### config.mk
export PLATFORM = asap7
export DESIGN_NAME = led_sched
export DESIGN_NICKNAME = d
export VERILOG_FILES = /design/src/rtl/led_pkg.sv /design/src/rtl/led_act_stretch.sv /design/src/rtl/led_sched.sv
export SDC_FILE = /design/constraint.sdc
export NUM_CORES = 1
export LEC_CHECK = 0
export BUFFER_PORTS_ARGS = -buffer_cell BUFx2_ASAP7_75t_R
export CAP_MARGIN = 0
export CORE_AREA = 1 1 15.9 16.1
export CORNER = WC
export CTS_CLUSTER_SIZE = 28
export DETAILED_ROUTE_END_ITERATION = 8
export DIE_AREA = 0 0 16.9 17.1
export PLACE_DENSITY = 0.75
export SLEW_MARGIN = 20
export SYNTH_ARGS = -nofsm -noshare
export SYNTH_HDL_FRONTEND = slang
export SYNTH_SLANG_ARGS = --single-unit
### constraint.sdc
# times in ps, capacitances in fF
create_clock -name clk -period 740 [get_ports clk]
set_clock_uncertainty 10 [all_clocks]
set_input_delay 37 -clock clk [delete_from_list [all_inputs] [get_ports clk]]
set_output_delay 37 -clock clk [all_outputs]
set_load 0.5 [all_outputs]
### src/rtl/led_pkg.sv
// ============================================================================
// Module  : led_pkg
// Brief   : Shared mode codes, FSM encoding and sizing helper for led_sched.
// Revision: 1.0 - initial release
// ============================================================================
`default_nettype none

package led_pkg;

    localparam logic [1:0] LED_OFF  = 2'b00;
    localparam logic [1:0] LED_SLOW = 2'b01;
    localparam logic [1:0] LED_FAST = 2'b10;
    localparam logic [1:0] LED_ON   = 2'b11;

    localparam logic [0:0] ST_LAMP  = 1'b0;
    localparam logic [0:0] ST_RUN   = 1'b1;

    localparam int         NUM_LEDS     = 16;
    localparam logic [4:0] LAMP_ALL_IDX = 5'd16;
    localparam logic [1:0] STRETCH_LOAD = 2'd3;

    // Bits needed to hold 0..value-1; never less than one bit.
    function automatic int clogb2(input int value);
        int r;
        int v;
        r = 0;
        v = value - 1;
        while (v > 0) begin
            r = r + 1;
            v = v >> 1;
        end
        if (r == 0) r = 1;
        return r;
    endfunction

endpackage

`default_nettype wire

### src/rtl/led_act_stretch.sv
// ============================================================================
// Module  : led_act_stretch
// Brief   : 2-bit loadable down-counter stretching one LED's activity pulse.
// Revision: 1.0 - initial release
// ============================================================================
`default_nettype none

module led_act_stretch
    import led_pkg::*;
(
    input  logic clk,
    input  logic rst,
    input  logic act,
    input  logic tick,
    input  logic en,
    output logic active
);

    logic [1:0] r_cnt;

    // A fresh pulse always reloads, even on a tick cycle.
    always_ff @(posedge clk or negedge rst) begin
        if (!rst) begin
            r_cnt <= 2'd0;
        end else if (en) begin
            if (act) begin
                r_cnt <= STRETCH_LOAD;
            end else if (tick && (r_cnt != 2'd0)) begin
                r_cnt <= r_cnt - 2'd1;
            end
        end
    end

    assign active = (r_cnt != 2'd0);

endmodule

`default_nettype wire

### src/rtl/led_sched.sv
// ============================================================================
// Module  : led_sched
// Brief   : Merges base modes, error overrides and stretched activity into
//           16 registered LED mode codes; runs a lamp-test sweep.
// Revision: 1.0 - initial release
// ============================================================================
`default_nettype none

module led_sched
    import led_pkg::*;
#(
    parameter int LAMP_STEP_CYC = 10000000,
    parameter int TICK_CYC      = 2000000
) (
    input  logic        clk,
    input  logic        rst,
    input  logic        cfg_wr,
    input  logic [3:0]  cfg_addr,
    input  logic [1:0]  cfg_wdata,
    output logic [1:0]  cfg_rdata,
    input  logic [15:0] act,
    input  logic [15:0] err,
    input  logic        lamp_test_req,
    output logic [31:0] led_mode,
    output logic        busy
);

    localparam int STEP_W = clogb2(LAMP_STEP_CYC);
    localparam int TICK_W = clogb2(TICK_CYC);
    localparam logic [STEP_W-1:0] c_STEP_LAST = STEP_W'(LAMP_STEP_CYC - 1);
    localparam logic [TICK_W-1:0] c_TICK_LAST = TICK_W'(TICK_CYC - 1);

    logic [0:0]        r_state;
    logic [0:0]        w_state_nxt;
    logic [4:0]        r_step;
    logic [4:0]        w_step_nxt;
    logic [STEP_W-1:0] r_step_cnt;
    logic [STEP_W-1:0] w_step_cnt_nxt;
    logic [TICK_W-1:0] r_tick_cnt;
    logic              w_tick;
    logic              w_run_en;
    logic [1:0]        r_base [NUM_LEDS];
    logic [1:0]        r_rdata;
    logic [15:0]       w_active;
    logic [31:0]       w_lamp_mode;
    logic [31:0]       w_run_mode;
    logic [31:0]       w_led_nxt;
    logic              w_busy_nxt;
    logic [31:0]       r_led_mode;
    logic              r_busy;

    always_ff @(posedge clk or negedge rst) begin
        if (!rst) begin
            r_state    <= ST_LAMP;
            r_step     <= 5'd0;
            r_step_cnt <= '0;
        end else begin
            r_state    <= w_state_nxt;
            r_step     <= w_step_nxt;
            r_step_cnt <= w_step_cnt_nxt;
        end
    end

    always_comb begin
        w_state_nxt    = r_state;
        w_step_nxt     = r_step;
        w_step_cnt_nxt = r_step_cnt;
        case (r_state)
            ST_LAMP: begin
                if (r_step_cnt == c_STEP_LAST) begin
                    w_step_cnt_nxt = '0;
                    if (r_step == LAMP_ALL_IDX) begin
                        w_state_nxt = ST_RUN;
                        w_step_nxt  = 5'd0;
                    end else begin
                        w_step_nxt = r_step + 5'd1;
                    end
                end else begin
                    w_step_cnt_nxt = r_step_cnt + STEP_W'(1);
                end
            end
            ST_RUN: begin
                if (lamp_test_req) begin
                    w_state_nxt    = ST_LAMP;
                    w_step_nxt     = 5'd0;
                    w_step_cnt_nxt = '0;
                end
            end
            default: begin
                w_state_nxt    = ST_LAMP;
                w_step_nxt     = 5'd0;
                w_step_cnt_nxt = '0;
            end
        endcase
    end

    // The output register is loaded from the next-state view so that a
    // step change or the LAMP->RUN handover shows on the same edge.
    always_comb begin
        w_lamp_mode = '0;
        if (w_step_nxt == LAMP_ALL_IDX) begin
            w_lamp_mode = '1;
        end else begin
            w_lamp_mode[{w_step_nxt[3:0], 1'b0} +: 2] = LED_ON;
        end

        w_run_mode = '0;
        for (int i = 0; i < NUM_LEDS; i++) begin
            if (err[i]) begin
                w_run_mode[2*i +: 2] = LED_FAST;
            end else if (w_active[i]) begin
                w_run_mode[2*i +: 2] = LED_ON;
            end else begin
                w_run_mode[2*i +: 2] = r_base[i];
            end
        end

        if (w_state_nxt == ST_LAMP) begin
            w_led_nxt  = w_lamp_mode;
            w_busy_nxt = 1'b1;
        end else begin
            w_led_nxt  = w_run_mode;
            w_busy_nxt = 1'b0;
        end
    end

    always_ff @(posedge clk or negedge rst) begin
        if (!rst) begin
            r_led_mode <= 32'h0000_0003;
            r_busy     <= 1'b1;
        end else begin
            r_led_mode <= w_led_nxt;
            r_busy     <= w_busy_nxt;
        end
    end

    always_ff @(posedge clk or negedge rst) begin
        if (!rst) begin
            r_tick_cnt <= '0;
        end else if (w_tick) begin
            r_tick_cnt <= '0;
        end else begin
            r_tick_cnt <= r_tick_cnt + TICK_W'(1);
        end
    end

    assign w_tick = (r_tick_cnt == c_TICK_LAST);

    // Readback samples the pre-write value; a same-cycle write shows next read.
    always_ff @(posedge clk or negedge rst) begin
        if (!rst) begin
            for (int i = 0; i < NUM_LEDS; i++) begin
                r_base[i] <= LED_OFF;
            end
            r_rdata <= LED_OFF;
        end else begin
            if (cfg_wr) begin
                r_base[cfg_addr] <= cfg_wdata;
            end
            r_rdata <= r_base[cfg_addr];
        end
    end

    assign w_run_en = (r_state == ST_RUN);

    generate
        for (genvar gi = 0; gi < NUM_LEDS; gi++) begin : g_stretch
            led_act_stretch u_stretch (
                .clk    (clk),
                .rst    (rst),
                .act    (act[gi]),
                .tick   (w_tick),
                .en     (w_run_en),
                .active (w_active[gi])
            );
        end
    endgenerate

    assign led_mode  = r_led_mode;
    assign busy      = r_busy;
    assign cfg_rdata = r_rdata;

endmodule

`default_nettype wire

==> results.yml, run 1 <==
synth:
  syn_avg_cell_area_um2: 0.141
  yosys_warnings: 1
  netlist_area_um2: 119
  synth_common_cells: "150 x DFFASRHQNx1, 131 x INVx1, 67 x AO21x1"
  async_reset_ff_share_pct: 100
  synth_most_common_cell: "DFFASRHQNx1"
  synth_area_leaders: "DFFASRHQNx1 48%, AO21x1 4.9%, INVx1 4.8%, OAI21x1 4.4%, AND3x1 4.2%"
  syn-instance-count: 847
  yosysTopAreaCellShare_pct: 47.6
  ys_types: 34
  seq_area_frac_synth_pct: 47.6
  synth.ff_latch_count: 150
  synth_top_flop_cell: "DFFASRHQNx1"
  yosysTopAreaCell: "DFFASRHQNx1"
floorplanning:
  die_x_um: 16.9
  ios: 77
  initial_core_util_pct: 54.2
  row_count: 55
  die_h_um: 17.1
  core_um2: 221
  die-area_um2: 289
global_routing:
  grt.overflow.total: 0
  grtUsageTotal_pct: 10.9
  grt_max_degree: 79
  grt_pass1_wl_mm: 4.11
  grt_pass1_vias: 8324
timing:
  slew_viol_final: 0
  tightest_slew_ps: 237
  max_freq_ghz: 1.43
  rsz0062_at_grt: "false"
  relSlewSlack_pct: 25.8
  setup_ws_ps: 42.3
  setup-violations-final: 0
  fin_tns_setup_ps: 0
  fin_crit_sh_pct: 94.3
  hold_viol: 2
  hold_slack_ps: -2.02
  fin_crit_ps: 698
status:
  status: "complete, but fails checks"
  violations: "hold timing"
job:
  maxCapViolations: 0
detailed_routing:
  viasPerCell: 6.97
  routed_wl_mm: 2.57
  via_count: 9180
  wire_per_inst_um: 1.95
  drtAntennaViolNets: 0
  first_pass_iters: 4
  drc_errors: 0
  drt_iter0_markers: 215
setup_path:
  crit_fanout: 33
  slowest_delay_ps: 107
  crit_top_cell: "BUFx2"
  critPathArrivalTime_ps: 774
  crit_required_ps: 816
  end_kind: "register"
  critPathLaunchType: "register"
  path_cells: "OR4x1 -> NOR2x1 -> AND5x1 -> BUFx2 -> AOI21x1 -> BUFx3 -> OAI21x1 -> OA33x2 -> BUFx2 -> NAND2x2"
  cpMaxStageDelayCell: "DFFASRHQNx1"
  crit_type: "reg -> reg"
pwr:
  p_leak_nw: 1500
  p_seq_share_pct: 41.8
  internal_power_uw: 304
  power.share.clock_pct: 37.8
  power.switching_uw: 135
  ir_worst_vdd_v: 0.00147
  pwr-share-comb_pct: 20.3
  power_density_nw_per_um2: 2990
  switching_share_pct: 30.7
layout:
  area_growth_syn_to_layout_pct: 23.3
  post-route-util_pct: 66.8
  antenna_cells: 0
  final_cell_area_um2: 147
  drive_above_1_share_pct: 31.4
  final_nets: 1238
  finalNonFillerCells: 1318
clock_tree:
  clk_path_buf_depth: 2
  cts_tree: "done"
  cts_buffers: 17
  clock_tree.root_cell: "BUFx4"
  clock_latency_ps: 125
  clk_pin_slew_ps: 25
  clock_sinks: 150
  htreeDepth: 4
placed_design:
  port_buffers: 76
  post-place-ws_ps: 83.1
  gp_congestion: 0.552
  dp.cells: 1154
  hpwlAfterDp_mm: 1.78
  dpl-instance-area_um2: 133
min_path:
  holdCritPathClass: "in -> async"
-- worst paths after layout --
path                                startpoint                               to  slack [ps]  depth (start not counted)
worst min register to register  r_step_cnt[20]                   r_step_cnt[20]          85                          1
max in group asynchronous                  rst                      led_mode[1]         578                          5
worst max register to register   r_step_cnt[0]                     led_mode[26]          42                         10
worst min-delay path                       rst  g_stretch[2].u_stretch.r_cnt[0]          -2                          5
worst max-delay path             r_step_cnt[0]                     led_mode[26]          42                         10
min in group clk                        err[2]                      led_mode[4]           6                          6
-- state kept, by name (all words and copies together), names as in the netlist --
name / cells
busy: 1
r_state: 1
cfg_rdata: 2
r_base: 32
r_tick_cnt: 21
g_stretch.u_stretch.r_cnt: 32
r_step: 5
led_mode: 32
r_step_cnt: 24
-- placed cells by master (no fill, tap or decap), drive strengths merged, types with 13 or more instances in the layout --
cell | synthesis | routed
BUF | 42 | 244
DFFASRHQN | 150 | 150
TIEHI | 1 | 150
INV | 132 | 142
AO21 | 67 | 67
NAND2 | 60 | 60
AND3 | 57 | 57
OR3 | 50 | 50
OAI21 | 45 | 45
NOR2 | 32 | 32
OR2 | 30 | 30
OA21 | 27 | 27
AND4 | 22 | 22
OA211 | 20 | 20
AOI21 | 19 | 19
NAND3 | 17 | 17
AND2 | 15 | 15
OA33 | 13 | 13
-- kinds of logic (layout without fill, tap and decap cells) --
group	count (synthesis)	in the layout	share of synthesized area [%]
buffers and inverters	174	386	7.70
other	1	150	0.0366
DFF	150	150	47.6
xor gates and xnor gates	13	13	1.75
and+or+nand+nor	311	311	25.0
AOI/OAI and AO/OA	198	198	18.0
-- power by group through the flow --
stage                     sequential, mW  clock, mW  combinational [mW]
after CTS                          0.184      0.168              0.0887
after detailed placement           0.187          0              0.0779
final                              0.184      0.167              0.0896
after global routing               0.185      0.174              0.0940
after floorplan                    0.184          0              0.0612
after global placement             0.187          0              0.0772
-- per-stage QoR --
step / total power, mW / hold slack, ps
after floorplan: 0.245 / -15.8
after global placement: 0.264 / 63.7
after detailed placement: 0.265 / 62.4
after CTS: 0.441 / 0.821
after global routing: 0.454 / 1.08
final: 0.441 / -2.02
-- what timing repair did --
action                    CTS  global route
setup buffers               0             0
hold endpoints to repair  165             1
hold buffers              132             1
-- area by class of cell --
type / instances / area [um2]
Clock buffer: 21 / 3.99
Clock inverter: 10 / 0.875
Fill cell: 1144 / 73.3
Inverter: 132 / 5.80
Multi-Input combinational cell: 522 / 53.3
Sequential cell: 150 / 56.9
Tap cell: 110 / 3.21
Tie cell: 150 / 6.56
Timing Repair Buffer: 223 / 16.6
-- critical path, delay by kind of cell (launching register included) --
kind	cells	cell delay [ps]
AOI/OAI and AO/OA	3	206
buffers and inverters	3	175
and+or+nand+nor	4	158
DFF	1	107
-- layer usage --
metal  vias up  track usage, %  wire, um
M7           -               0         0
M6           0               0         0
M5           0            2.87        72
M4          82            2.17       244
M3         617            23.1      1350
M2        5053            25.2       903
M1        3428               -         -
Note: power is estimated with default switching activity, not from simulation.
==> run 2, diff against run 1 <==
--- a/config.mk
+++ b/config.mk
@@ -13,5 +13,5 @@
 export DETAILED_ROUTE_END_ITERATION = 8
 export DIE_AREA = 0 0 16.9 17.1
-export PLACE_DENSITY = 0.75
+export PLACE_DENSITY = 0.78
 export SLEW_MARGIN = 20
 export SYNTH_ARGS = -nofsm -noshare
==> constraint.sdc (replaced) <==
# times in ps, capacitances in fF
create_clock -name clk -period 620 [get_ports clk]
set_clock_uncertainty 10 [all_clocks]
set_input_delay 31 -clock clk [delete_from_list [all_inputs] [get_ports clk]]
set_output_delay 31 -clock clk [all_outputs]
set_load 10 [all_outputs]
==> run 2 against run 1 <==
Compared with the run above:
- the run now ends clean
- die area unchanged
- utilization up 1.6 points
- final area up 2.4%
- register-to-register slack worse by 28 ps
- via count up 3.5%
- clock power up 17%
- wire length up 3.2%
- final cell count up 3.3%
- largest cell class unchanged
- highest routed layer unchanged
==> results.yml, run 2 (synthesis results as in run 1) <==
pwr:
  pwr-share-comb_pct: 24.4
  switching_share_pct: 33.6
  power.switching_uw: 184
  power_density_nw_per_um2: 3630
  power.share.clock_pct: 35.8
  ir_worst_vdd_v: 0.00164
  p_leak_nw: 1550
  p_seq_share_pct: 39.7
  internal_power_uw: 361
setup_path:
  crit_required_ps: 697
  r2r-end: "led_mode[16]"
  slowest_delay_ps: 101
  reg2reg_depth: 8
  critPathArrivalTime_ps: 682
  rr_startpoint: "r_step_cnt[6]"
  crit_type: "reg -> reg"
  end_kind: "register"
  rrSetupSlack_ps: 15
  critPathLaunchType: "register"
  crit_top_cell: "OR4x1"
  cpMaxStageDelayCell: "DFFASRHQNx1"
  crit_start: "r_step_cnt[6]"
  crit_fanout: 29
  endpoint: "led_mode[16]"
  path_cells: "OR4x1 -> NOR2x1 -> AND5x1 -> AOI211x1 -> OR3x1 -> OR4x1 -> BUFx6f -> NAND2x1"
floorplanning:
  ios: 77
  die_h_um: 17.1
  die-area_um2: 289
  die_x_um: 16.9
  row_count: 55
  core_um2: 221
  initial_core_util_pct: 54.2
detailed_routing:
  drt_iter0_markers: 252
  drtAntennaViolNets: 0
  viasPerCell: 6.98
  wire_per_inst_um: 1.95
  first_pass_iters: 4
  via_count: 9500
  routed_wl_mm: 2.66
  drc_errors: 0
clock_tree:
  cts_buffers: 17
  clock_latency_ps: 125
  clock_tree.root_cell: "BUFx4"
  clock_sinks: 150
  htreeDepth: 4
  clk_path_buf_depth: 2
  cts_tree: "done"
  clk_pin_slew_ps: 24
timing:
  setup-violations-final: 0
  rsz0062_at_grt: "false"
  slew_viol_final: 0
  relSlewSlack_pct: 25.3
  fin_crit_sh_pct: 97.6
  max_freq_ghz: 1.65
  tightest_slew_ps: 239
  fin_crit_ps: 605
  hold_viol: 0
job:
  maxCapViolations: 0
placed_design:
  hpwlAfterDp_mm: 1.82
  port_buffers: 76
  gp_congestion: 0.565
  dp.cells: 1185
status:
  status: "finished, final reports clean"
layout:
  final_nets: 1280
  drive_above_1_share_pct: 33.7
  area_growth_syn_to_layout_pct: 26.2
  post-route-util_pct: 68.4
  layout_common_cells: "257 x BUFx2, 150 x DFFASRHQNx1, 150 x TIEHIx1"
  layout_commonest_cell: "BUFx2"
  antenna_cells: 0
  finalNonFillerCells: 1361
  fillers: 1071
global_routing:
  grt_pass1_vias: 8627
  grtUsageTotal_pct: 11.3
  grt_max_degree: 82
  grt.overflow.total: 0
  grt_pass1_wl_mm: 4.26
min_path:
  holdCritPathClass: "in -> reg"
==> run 2: worst max-delay path, delay by kind of cell (launching register included) <==
family                 cells  cell delay (ps)
AND/OR/NAND/NOR            6              344
AO/OA/AOI/OAI              1               42
flip-flops                 1              101
buffers and inverters      1               58
==> run 2: worst min-delay path by stage <==
stage	startpoint	endpoint	slack, ps	depth (start not counted)
2_1_floorplan	rst	busy	-22	0
3_3_place_gp	rst	r_step_cnt[2]	54	1
3_5_place_dp	rst	r_step_cnt[2]	59	1
4_1_cts	err[6]	led_mode[12]	0.6	6
5_1_grt	err[6]	led_mode[12]	0.3	6
6_report	err[6]	led_mode[12]	4	6
==> run 2: layout make-up <==
class,count,area (um2),area share (%)
Multi-Input combinational cell,523,53.5,35.5
Tap cell,110,3.21,2.13
Timing Repair Buffer,264,19.7,13.0
Sequential cell,150,56.9,37.7
Tie cell,150,6.56,4.35
Inverter,132,5.80,3.85
Clock inverter,13,1.59,1.05
Clock buffer,19,3.65,2.42
==> run 2: power by group through the flow <==
| stage | clock network (mW) | registers, mW | logic [mW] |
|---|---|---|---|
| 6_report | 0.196 | 0.217 | 0.134 |
| 5_1_grt | 0.204 | 0.218 | 0.140 |
| 4_1_cts | 0.197 | 0.217 | 0.131 |
| 3_5_place_dp | 0 | 0.220 | 0.118 |
| 3_3_place_gp | 0 | 0.220 | 0.117 |
| 2_1_floorplan | 0 | 0.219 | 0.0896 |
==> run 2: metal layers <==
| metal | up-vias | global-route usage (%) | wire length [um] |
|---|---|---|---|
| M7 | - | 0 | 0 |
| M6 | 0 | 0 | 0 |
| M5 | 0 | 2.78 | 64 |
| M4 | 73 | 2.67 | 325 |
| M3 | 719 | 22.9 | 1350 |
| M2 | 5193 | 27.1 | 920 |
| M1 | 3515 | - | - |
==> run 2: stage by stage <==
stage	cell area, um2	setup WS [ps]	TNS [ps]	hold slack (ps)	power (mW)
after floorplan	126	-14.8	-125	-21.8	0.309
after global placement	135	18.7	0	53.9	0.337
after detailed placement	135	11.7	0	58.8	0.338
after CTS	150	6.47	0	0.648	0.545
after global routing	151	0.736	0	0.304	0.562
final	151	14.6	0	4.48	0.547
==> run 2: timing repair <==
| action | 4_1_cts | 5_1_grt |
|---|---|---|
| hold buffers | 140 | 2 |
| setup buffers | 0 | 1 |
| setup endpoints to repair | 0 | 30 |
| endpoints found under the hold margin | 178 | 3 |
